**src/rtl/clk_div_multi.sv**
```systemverilog
// Multi-channel clock divider: NUM_CH independent 50%-duty divided clocks with rise-aligned ticks.
// Divisor and enable updates are applied only at toggle points so outputs never glitch.
module clk_div_multi #(
  parameter int NUM_CH            = 4,
  parameter int WIDTH_DIV         = 16,
  parameter int WIDTH_CONFIG_ADDR = 8,
  parameter int WIDTH_CONFIG_DATA = 16,
  parameter int DEFAULT_DIV       = 2
) (
  input  logic                         clk,
  input  logic                         rst_n,
  input  logic [WIDTH_CONFIG_ADDR-1:0] c_addr,
  input  logic [WIDTH_CONFIG_DATA-1:0] c_data,
  input  logic                         c_valid,
  output logic                         c_ready,
  output logic [NUM_CH-1:0]            clk_out,
  output logic [NUM_CH-1:0]            tick
);

  typedef enum logic {
    IDLE  = 1'b0,
    APPLY = 1'b1
  } cfg_state_e;

  localparam logic [WIDTH_DIV-1:0]         DEF_DIV   = WIDTH_DIV'(DEFAULT_DIV);
  localparam logic [WIDTH_DIV-1:0]         ONE_DIV   = WIDTH_DIV'(1);
  localparam logic [WIDTH_CONFIG_ADDR-1:0] MASK_ADDR = WIDTH_CONFIG_ADDR'(NUM_CH);

  cfg_state_e state_q, state_d;
  logic [NUM_CH-1:0] en_q, en_d;
  logic [NUM_CH-1:0] o_q, o_d;
  logic [NUM_CH-1:0] tick_q, tick_d;
  logic [WIDTH_DIV-1:0] cnt_q [NUM_CH];
  logic [WIDTH_DIV-1:0] cnt_d [NUM_CH];
  logic [WIDTH_DIV-1:0] div_q [NUM_CH];
  logic [WIDTH_DIV-1:0] div_d [NUM_CH];
  logic [WIDTH_DIV-1:0] shd_q [NUM_CH];
  logic [WIDTH_DIV-1:0] shd_d [NUM_CH];

  logic                 accept;
  logic [WIDTH_DIV-1:0] wr_raw;
  logic [WIDTH_DIV-1:0] wr_div;
  logic [NUM_CH-1:0]    run;
  logic [NUM_CH-1:0]    wrap;

  generate
    if (WIDTH_CONFIG_DATA >= WIDTH_DIV) begin : g_div_trunc
      assign wr_raw = c_data[WIDTH_DIV-1:0];
    end else begin : g_div_zext
      assign wr_raw = {{(WIDTH_DIV-WIDTH_CONFIG_DATA){1'b0}}, c_data};
    end
  endgenerate

  assign wr_div = (wr_raw == '0) ? ONE_DIV : wr_raw;

  // Handshake: a write transfers on a rising edge where c_valid && c_ready are both high;
  // the target register takes the value on that same edge and c_ready drops for one cycle.
  assign c_ready = (state_q == IDLE);
  assign accept  = c_valid && c_ready;

  always_comb begin
    state_d = state_q;
    en_d    = en_q;
    for (int i = 0; i < NUM_CH; i++) begin
      shd_d[i] = shd_q[i];
    end
    case (state_q)
      IDLE:    if (accept) state_d = APPLY;
      APPLY:   state_d = IDLE;
      default: state_d = IDLE;
    endcase
    if (accept) begin
      if (c_addr == MASK_ADDR) begin
        en_d = c_data[NUM_CH-1:0];
      end
      for (int i = 0; i < NUM_CH; i++) begin
        if (c_addr == WIDTH_CONFIG_ADDR'(i)) begin
          shd_d[i] = wr_div;
        end
      end
    end
  end

  // A disabled channel that is still high keeps running until it falls, so highs are never cut short.
  always_comb begin
    o_d    = o_q;
    tick_d = '0;
    run    = '0;
    wrap   = '0;
    for (int i = 0; i < NUM_CH; i++) begin
      cnt_d[i] = cnt_q[i];
      div_d[i] = div_q[i];
      run[i]   = en_q[i] | o_q[i];
      wrap[i]  = (cnt_q[i] == (div_q[i] - ONE_DIV));
      if (run[i]) begin
        if (wrap[i]) begin
          cnt_d[i]  = '0;
          o_d[i]    = ~o_q[i];
          div_d[i]  = shd_q[i];
          tick_d[i] = ~o_q[i];
        end else begin
          cnt_d[i] = cnt_q[i] + ONE_DIV;
        end
      end else begin
        cnt_d[i] = '0;
        o_d[i]   = 1'b0;
        div_d[i] = shd_q[i];
      end
    end
  end

  always_ff @(posedge clk or negedge rst_n) begin
    if (!rst_n) begin
      state_q <= IDLE;
      en_q    <= '1;
      o_q     <= '0;
      tick_q  <= '0;
      for (int i = 0; i < NUM_CH; i++) begin
        cnt_q[i] <= '0;
        div_q[i] <= DEF_DIV;
        shd_q[i] <= DEF_DIV;
      end
    end else begin
      state_q <= state_d;
      en_q    <= en_d;
      o_q     <= o_d;
      tick_q  <= tick_d;
      for (int i = 0; i < NUM_CH; i++) begin
        cnt_q[i] <= cnt_d[i];
        div_q[i] <= div_d[i];
        shd_q[i] <= shd_d[i];
      end
    end
  end

  assign clk_out = o_q;
  assign tick    = tick_q;

endmodule

```
**config.mk**
```make
export PLATFORM = ihp-sg13g2
export DESIGN_NAME = clk_div_multi
export DESIGN_NICKNAME = d
export VERILOG_FILES = /design/src/rtl/clk_div_multi.sv
export SDC_FILE = /design/constraint.sdc
export NUM_CORES = 1
export LEC_CHECK = 0
export ABC_AREA = 1
export BUFFER_PORTS_ARGS = -buffer_cell sg13g2_buf_2
export CORE_UTILIZATION = 60
export CTS_CLUSTER_DIAMETER = 80
export DETAILED_ROUTE_END_ITERATION = 8
export MAX_ROUTING_LAYER = Metal4
export PLACE_DENSITY = 0.82
export SYNTH_ARGS = -nofsm -noshare
export SYNTH_HDL_FRONTEND = slang
export SYNTH_SLANG_ARGS = --single-unit
```
**constraint.sdc**
```tcl
create_clock -name clk -period 2 [get_ports clk]
set_input_delay 0.1 -clock clk [delete_from_list [all_inputs] [get_ports clk]]
set_output_delay 0.1 -clock clk [all_outputs]
set_load 0.005 [all_outputs]
```
==> results of run 1 <==
[registers in the layout (all words and copies together), names as in the netlist]
name     count
clk_out      4
cnt_q       64
div_q       64
en_q         4
shd_q       64
state_q      1
tick         4
[metrics by stage]
step | total power (W) | area, µm² | setup TNS (ps) | worst slack (ps) | std cells
final | 0.0131 | 22400 | -5.40 | -5.40 | 1431
after detailed placement | 0.00906 | 19600 | -23.6 | -12.8 | 1363
after global placement | 0.00895 | 19600 | 0 | 51.9 | 1363
after CTS | 0.0125 | 21100 | 0 | 7.07 | 1405
after global routing | 0.0136 | 22400 | -14540 | -186 | 1431
after floorplan | 0.00857 | 18900 | 0 | 178 | 1261
[cells in the final DEF, fill, tap and decap left out, types with 11 or more instances in the layout]
cell type,netlist,layout
nand2_2,22,87
nor3_1,58,11
nand4_1,14,14
nand2_1,378,313
nand3_1,94,94
nand3b_1,13,13
buf_2,7,49
buf_8,9,26
nor3_2,11,58
o21ai_1,68,68
buf_16,0,32
nor2_2,11,33
buf_1,21,99
inv_1,131,127
dfrbpq_1,205,201
nor2_1,126,104
xnor2_1,53,53
[metal layers]
metal,vias to the layer above,routed length (µm)
Metal2,3706,18200
Metal3,152,12200
Metal1,4479,-
Metal5,-,0
Metal4,0,1020
[power groups by stage]
stage / clock (W) / combinational [W] / sequential, W
global route: 0.00356 / 0.00310 / 0.00693
global placement: 0 / 0.00207 / 0.00688
CTS: 0.00342 / 0.00221 / 0.00685
finish: 0.00340 / 0.00279 / 0.00687
floorplan: 0 / 0.00176 / 0.00681
detailed placement: 0 / 0.00217 / 0.00689
[area by class of cell]
cell class	instances	area share, %
sequential	205	44.8
multi-input combinational	881	37.0
timing repair buffer	178	8.52
clock buffer	34	6.30
inverter	133	3.30
[cells by family (layout without fill, tap and decap cells)]
kind of cell / after synthesis / after routing
xor gates and xnor gates: 56 / 56
DFF: 205 / 205
muxes: 4 / 4
and+or+nand+nor: 744 / 744
buffers and inverters: 175 / 345
AOI/OAI and AO/OA: 77 / 77
[path summary, 6_finish.rpt]
| path | cells after the start | startpoint | to |
|---|---|---|---|
| setup / recovery | 16 | div_q[33] | div_q[35] |
| max in group asynchronous | 4 | rst_n | cnt_q[22] |
| min in group clk | 2 | c_data[1] | shd_q[1] |
| hold reg to reg | 2 | shd_q[37] | div_q[37] |
| setup reg to reg | 16 | div_q[33] | div_q[35] |
| hold / removal | 1 | rst_n | cnt_q[63] |
[repair_timing]
item                                    4_1_cts  5_1_grt
endpoints found under the setup margin       23      130
endpoints found under the hold margin         4        0
pin swaps                                     3       64
setup buffers                                 4       29
resized for setup                             3      210
hold buffers                                  4        0
==> flow_summary_export.csv, run 1 <==
group,metric,value,unit
clocking,clock-root-buffer,"buf_8",
power_and_ir_drop,p_sw,0.00299,W
sta,drv_fanout,0,
power_and_ir_drop,seq_power_share,52.6,%
layout,fin_util,72.8,%
sta,worst_pin_slew,318,ps
route,detail-route-antenna-nets,0,
global_route,grt_overflow,0,
clocking,cts.sinks,205,
route,vias,8337,
global_route,grtUsagemetal2,22.8,%
sta,setup_viol,1,
status,status,"complete, but fails checks",
floorplan,die_y,213,µm
route,via_per_inst,5.83,
sta,finalCritPeriodShare,100,%
layout,nNetsFinal,1457,
layout,regArea,10100,µm²
sta,rsz0062_at_grt,"true",
route,firstDrtPassIters,5,
floorplan,core_area,30800,µm²
critical_path,cp.required,2170,ps
critical_path,cpMostUsedCell,"nand3_1",
global_route,grt_pass1_wl,48.3,mm
floorplan,dieArea,45200,µm²
sta,worst_hold_slack,35.0,ps
floorplan,tap_cells,0,
route,totalWireLength,31.3,mm
global_route,gr-usage-metal4,0.0783,%
power_and_ir_drop,vdd_drop_max,0.00906,V
clocking,path_clk_slew,30,ps
place,gp_congestion,0.661,
clocking,htreeDepth,2,
critical_path,cpLargestDelayFamily,"simple AND/OR/NAND/NOR gates",
critical_path,path_buf_inv,3,
synthesis,syn-num-nets,1288,
power_and_ir_drop,swShare,22.9,%
sta,max_slew_margin,87.3,%
critical_path,crit_type,"reg2reg",
sta,fin_crit,2010,ps
route,drt_iter0_drc,433,
sta,layout_setup_ws,-5.40,ps
min_path,min-delay-path-class,"in2async",
synthesis,synth_ff_type,"dfrbpq_1",
global_route,antenna_found_initial,0,
status,violations,"negative setup slack",
floorplan,initial_core_util,61.4,%
floorplan,num_io_pins,36,
layout,antenna_cells,0,
synthesis,synth_top_area_share,53.1,%
sta,skew,5.75,ps
synthesis,synth.area.top_cells,"dfrbpq_1, nand2_1, nor2_1, nand3_1, xnor2_1",
global_route,grt_busiest_layer,"Metal2",
power_and_ir_drop,combPwrFrac,21.4,%
layout,syn2layout_area_growth,18.5,%
layout,multi_input_area,8300,µm²
power_and_ir_drop,clockPowerShare,26.0,%
sta,maxSlewViolCount,0,
synthesis,syn_area_per_cell,15.0,µm²
synthesis,syn_area,18900,µm²
layout,nFillCells,1314,
sta,hold_violations,0,
clocking,cts_buffers,31,
clocking,clk_path_buf_depth,3,
critical_path,cp_max_fo,8,
synthesis,synth_common_cells,"nand2_1, dfrbpq_1, inv_1",
place,dp_hpwl,21.7,mm
critical_path,critPathMaxStageDelay,190,ps
clocking,clkLatencyLatePin,300,ps
synthesis,synth_compound_area_share,3.72,%
critical_path,rrSetupSlack,-5,ps
clocking,tritoncts,"built",
power_and_ir_drop,powerDensity,583,nW/µm²
synthesis,synth_xor_area_share,4.30,%
critical_path,path_cells,"inv_2 -> nor3_2 -> nand3_1 -> nor2_2 -> nand2_2 -> nor2_2 -> nand4_1 -> nor3_2 -> xnor2_1 -> nand2_1 -> nor2b_1 -> nand3_1 -> buf_2 -> buf_8 -> nand3_1 -> nand2_1",
critical_path,cp.arrival,2180,ps
synthesis,synth_top_area_cell,"dfrbpq_1",
global_route,grt_usage,12.0,%
global_route,grt_max_degree,9,
route,wl_per_cell,21.9,µm
critical_path,slowest_stage,"nor3_2",
synthesis,ys_warn_count,1,
synthesis,syn_inst,1261,
power_and_ir_drop,leakage,689,nW
route,drc,0,
synthesis,seq_area_frac_synth,53.1,%
synthesis,ys_seq_elements,205,
sta,fmax,0.499,GHz
place,io_buffer_count,35,
synthesis,synthSimpleGateAreaFrac,32.0,%
synthesis,synth.area.mux_share,0.384,%
synthesis,synthMostInstantiatedCell,"nand2_1",
layout,drive_gt1_share,20.8,%
floorplan,fp.dieW,213,µm
run,max_cap_viol_count,0,
power_and_ir_drop,intPower,0.0101,W
synthesis,synth_comb_area_leader,"simple AND/OR/NAND/NOR gates",
global_route,grt_pass1_vias,8191,
critical_path,startpoint_type,"flop",
floorplan,rows,46,
global_route,use_metal3,12.9,%
critical_path,worstSetupEndpointType,"flop",
synthesis,ys_types,26,
No activity file was read; power rests on OpenSTA's default activity.
==> inputs of run 2 (changes only) <==
--- a/config.mk
+++ b/config.mk
@@ -7,11 +7,11 @@
 export LEC_CHECK = 0
 export ABC_AREA = 1
 export BUFFER_PORTS_ARGS = -buffer_cell sg13g2_buf_2
-export CORE_UTILIZATION = 60
+export CORE_UTILIZATION = 46
 export CTS_CLUSTER_DIAMETER = 80
 export DETAILED_ROUTE_END_ITERATION = 8
 export MAX_ROUTING_LAYER = Metal4
-export PLACE_DENSITY = 0.82
+export PLACE_DENSITY = 0.65
 export SYNTH_ARGS = -nofsm -noshare
 export SYNTH_HDL_FRONTEND = slang
 export SYNTH_SLANG_ARGS = --single-unit
==> constraint.sdc (replaced) <==
create_clock -name clk -period 2.49 [get_ports clk]
set_input_delay 0.1245 -clock clk [delete_from_list [all_inputs] [get_ports clk]]
set_output_delay 0.1245 -clock clk [all_outputs]
set_load 0.005 [all_outputs]
==> flow_summary_export.csv, run 2 (synthesized netlist as in run 1, its figures left out) <==
group,metric,value,unit
layout,drive_gt1_share,8.64,%
clocking,clk_path_buf_depth,3,
sta,setup_viol,0,
clocking,clock-root-buffer,"buf_8",
critical_path,cp_max_fo,8,
global_route,grt_pass1_vias,8086,
layout,antenna_cells,0,
critical_path,crit_type,"reg2reg",
layout,nNetsFinal,1415,
layout,fin_cells,1389,
critical_path,cp.required,2670,ps
layout,regArea,10000,µm²
clocking,cts.sinks,205,
sta,maxSlewViolCount,0,
clocking,path_clk_slew,30,ps
sta,rsz0062_at_grt,"false",
floorplan,die_y,238,µm
run,max_cap_viol_count,0,
status,status,"finished clean",
critical_path,cp.arrival,2340,ps
power_and_ir_drop,leakage,1320,nW
sta,setup-tns-final,0,ps
route,wl_per_cell,20.3,µm
place,gp_congestion,0.634,
floorplan,core_area,40500,µm²
floorplan,rows,53,
layout,syn2layout_area_growth,10.7,%
critical_path,slowest_stage,"dfrbpq_1",
critical_path,critPathMaxStageDelay,230,ps
floorplan,fp.dieW,238,µm
sta,max_slew_margin,88.8,%
critical_path,path_cells,"inv_2 -> nor3_2 -> nand3_1 -> nor2_2 -> nand2_2 -> nor2_2 -> nand4_1 -> buf_4 -> nor3_2 -> xnor2_1 -> xnor2_1 -> nand3_1 -> nand2_2 -> buf_1 -> buf_1 -> nor3_1",
layout,reg.largest.list,"cnt_q: 64 flops, div_q: 64 flops, shd_q: 64 flops",
sta,fmax,0.463,GHz
sta,worst_pin_slew,280,ps
layout,layout_common_cells,"nand2_1, dfrbpq_1, inv_1",
route,firstDrtPassIters,4,
route,totalWireLength,28.2,mm
route,vias,7865,
clocking,htreeDepth,2,
floorplan,initial_core_util,46.7,%
critical_path,cp-startpoint,"div_q[49]",
critical_path,r2r-end,"cnt_q[51]",
route,via_per_inst,5.66,
route,drc,0,
route,detail-route-antenna-nets,0,
critical_path,r2r_start,"div_q[49]",
global_route,grt_pass1_wl,47.6,mm
power_and_ir_drop,vdd_drop_max,0.00940,V
clocking,cts_buffers,31,
global_route,antenna_found_initial,0,
critical_path,path_buf_inv,4,
critical_path,startpoint_type,"flop",
min_path,min-delay-path-class,"in2reg",
layout,nFillCells,2338,
power_and_ir_drop,powerDensity,474,nW/µm²
critical_path,cp-endpoint,"cnt_q[51]",
clocking,tritoncts,"built",
clocking,clkLatencyLatePin,300,ps
critical_path,cp.depth,16,
sta,skew,6.43,ps
global_route,grt_usage,9.27,%
place,dp_hpwl,21.3,mm
critical_path,cpLargestDelayFamily,"simple AND/OR/NAND/NOR gates",
floorplan,dieArea,56500,µm²
floorplan,tap_cells,0,
critical_path,rrSetupSlack,330,ps
floorplan,num_io_pins,36,
place,dp_cells,1346,
sta,drv_fanout,0,
sta,finalCritPeriodShare,86.8,%
sta,hold_violations,0,
critical_path,worstSetupEndpointType,"flop",
global_route,grt_overflow,0,
route,drt_iter0_drc,339,
layout,multi_input_area,7640,µm²
critical_path,reg2reg_depth,16,
layout,final_common_cell,"nand2_1",
place,io_buffer_count,35,
sta,fin_crit,2160,ps
global_route,grt_max_degree,9,
[run 2: cell types whose count changed in the layout (fill, tap and decap cells not counted), sizes merged]
cell | before | now
buf | 208 | 166
[run 2: worst min-delay path by stage]
stage	start	endpoint	slack, ps	cells past startpoint
after floorplan	c_data[3]	en_q[3]	210	1
after global placement	state_q	state_q	270	1
after detailed placement	state_q	state_q	270	1
after CTS	c_data[1]	shd_q[1]	40	2
after global routing	c_data[1]	shd_q[1]	50	2
final	c_data[1]	shd_q[1]	60	2
[run 2: repair_timing]
| item | CTS | global route |
|---|---|---|
| setup endpoints to repair | 0 | 37 |
| gates resized for setup | 0 | 0 |
| hold endpoints to repair | 4 | 0 |
| hold buffers | 4 | 0 |
| setup buffers | 0 | 5 |
[run 2: cell type report]
class / instances / share of cell area, %
Sequential cell: 205 / 48.0
Timing Repair Buffer: 136 / 5.29
Clock buffer: 34 / 6.74
Multi-Input combinational cell: 881 / 36.5
Inverter: 133 / 3.48
[run 2: report_power, final]
group / switching [W] / internal, W
registers: 0.000279 / 0.00523
clock network: 0.000929 / 0.00180
logic: 0.000947 / 0.000734
[run 2: routing by layer]
layer	wire length (µm)	GRT usage (%)
Metal4	635	0.190
Metal2	15200	16.3
Metal3	12300	10.9
Metal5	0	-
[run 2: through the flow]
step | hold WS (ps) | util [%] | power (W) | setup WS (ps) | cell area, µm²
2_1_floorplan | 206 | - | 0.00688 | 668 | 18900
3_3_place_gp | 265 | 47.9 | 0.00717 | 228 | 19400
3_5_place_dp | 273 | 47.9 | 0.00722 | 220 | 19400
4_1_cts | 41.2 | 51.6 | 0.00996 | 197 | 20900
5_1_grt | 46.0 | 51.7 | 0.0104 | 16.4 | 20900
6_report | 64.1 | 51.7 | 0.00991 | 328 | 20900
==> inputs of run 3 (changes only) <==
--- a/config.mk
+++ b/config.mk
@@ -8,10 +8,10 @@
 export ABC_AREA = 1
 export BUFFER_PORTS_ARGS = -buffer_cell sg13g2_buf_2
 export CORE_UTILIZATION = 46
-export CTS_CLUSTER_DIAMETER = 80
+export CTS_CLUSTER_DIAMETER = 100
 export DETAILED_ROUTE_END_ITERATION = 8
 export MAX_ROUTING_LAYER = Metal4
-export PLACE_DENSITY = 0.65
+export PLACE_DENSITY_LB_ADDON = 0.1
 export SYNTH_ARGS = -nofsm -noshare
 export SYNTH_HDL_FRONTEND = slang
 export SYNTH_SLANG_ARGS = --single-unit
==> flow_summary_export.csv, run 3 (synthesized netlist as in run 1, its figures left out) <==
group,metric,value,unit
critical_path,startpoint_type,"flop",
global_route,grt_overflow,0,
layout,layout_common_cells,"nand2_1, dfrbpq_1, inv_1",
route,routed-wl-metal3,12.9,mm
route,detailroute.wirelength.metal4,259,µm
critical_path,cp.arrival,2390,ps
clocking,cts_resized,0,
global_route,grtUsagemetal2,16.7,%
critical_path,cp-startpoint,"div_q[49]",
min_path,min-delay-path-class,"in2async",
floorplan,rows,53,
sta,worst_pin_slew,596,ps
layout,reg.largest.list,"cnt_q: 64 flops, div_q: 64 flops, shd_q: 64 flops",
sta,rsz0062_at_grt,"false",
route,via_per_inst,5.63,
sta,max_slew_margin,76.2,%
global_route,gr-usage-metal4,0.0304,%
power_and_ir_drop,vdd_drop_max,0.0129,V
sta,fin_crit,2210,ps
place,io_buffer_count,35,
sta,finalCritPeriodShare,88.9,%
route,drt-metal2-wl,16.0,mm
layout,nNetsFinal,1410,
global_route,grt_usage,9.55,%
layout,antenna_cells,0,
sta,worst_hold_slack,63.5,ps
route,wl_per_cell,21.0,µm
sta,setup-tns-final,0,ps
critical_path,rrSetupSlack,280,ps
layout,syn2layout_area_growth,10.6,%
critical_path,r2r_start,"div_q[49]",
sta,skew,12.0,ps
floorplan,die_y,238,µm
critical_path,crit_type,"reg2reg",
clocking,tritoncts,"built",
floorplan,initial_core_util,46.7,%
route,drt_iter0_drc,263,
layout,drive_gt1_share,8.89,%
power_and_ir_drop,powerDensity,475,nW/µm²
critical_path,reg2reg_depth,16,
floorplan,fp.dieW,238,µm
power_and_ir_drop,leakage,1330,nW
clocking,clock-root-buffer,"buf_8",
global_route,use_metal3,11.4,%
place,dp_hpwl,22.0,mm
floorplan,tap_cells,0,
clocking,cts.sinks,205,
place,gp_congestion,0.632,
critical_path,worstSetupEndpointType,"flop",
layout,final_common_cell,"nand2_1",
sta,setup_viol,0,
floorplan,num_io_pins,36,
route,firstDrtPassIters,4,
status,status,"finished clean",
run,max_cap_viol_count,0,
critical_path,cp_max_fo,8,
sta,fmax,0.452,GHz
sta,hold_violations,0,
clocking,path_clk_slew,30,ps
layout,fin_cells,1384,
global_route,antenna_found_initial,0,
global_route,grt_max_degree,9,
floorplan,core_area,40500,µm²
sta,layout_setup_ws,276,ps
global_route,grt_pass1_vias,8187,
critical_path,r2r-end,"clk_out[0]",
global_route,grt_pass1_wl,48.7,mm
route,detail-route-antenna-nets,0,
clocking,clk_path_buf_depth,3,
route,totalWireLength,29.1,mm
clocking,cts_buffers,31,
sta,drv_fanout,0,
clocking,clkLatencyLatePin,310,ps
floorplan,dieArea,56500,µm²
route,drc,0,
clocking,htreeDepth,2,
sta,maxSlewViolCount,0,
critical_path,cp.required,2660,ps
route,vias,7797,
place,dp_cells,1344,
global_route,grt_busiest_layer,"Metal2",
place,place_ws,279,ps
-- run 3: worst max path at each step --
stage,to,slack (ps),cells past startpoint
after floorplan,div_q[54],670,16
after global placement,cnt_q[20],340,17
after detailed placement,cnt_q[52],280,15
after CTS,clk_out[0],270,16
after global routing,cnt_q[54],20,16
final,clk_out[0],280,16
-- run 3: worst max-delay path: stages (launching register included) --
cell	delay [ps]
dfrbpq_1	230
inv_2	50
nor3_2	100
nand3_1	150
nor2_2	100
nand2_2	80
nor2_2	80
nand4_1	220
nor3_2	180
xnor2_1	140
xnor2_1	110
nand3_1	150
buf_1	150
buf_1	160
inv_1	70
nand2_1	70
o21ai_1	50
-- run 3: what timing repair did --
item,in CTS,in global routing
endpoints found under the hold margin,4,0
hold buffers,4,0
endpoints found under the setup margin,0,12
setup buffers,0,2
-- run 3: power by group --
group	internal (W)	switching, W	total, W
Sequential	0.00522	0.000286	0.00551
Combinational	0.000737	0.000940	0.00168
Clock	0.00180	0.000945	0.00275
-- run 3: final cells by class --
| type | count | area (µm²) |
|---|---|---|
| Clock buffer | 34 | 1410 |
| Fill cell | 2325 | 19600 |
| Inverter | 133 | 728 |
| Multi-Input combinational cell | 881 | 7640 |
| Sequential cell | 205 | 10000 |
| Timing Repair Buffer | 131 | 1090 |
-- run 3: layer usage --
metal   vias to the layer above  part of all wire, %
Metal1                     4396                    -
Metal2                     3342                   55
Metal3                       59                   44
Metal4                        0                 0.89
Metal5                        -                    0
-- run 3: metrics by stage --
step | util (%) | cell area (µm²) | total power, W
2_1_floorplan | - | 18900 | 0.00688
3_5_place_dp | 48.0 | 19400 | 0.00724
6_report | 51.6 | 20900 | 0.00993
5_1_grt | 51.6 | 20900 | 0.0104
3_3_place_gp | 48.0 | 19400 | 0.00720
4_1_cts | 51.6 | 20900 | 0.00999
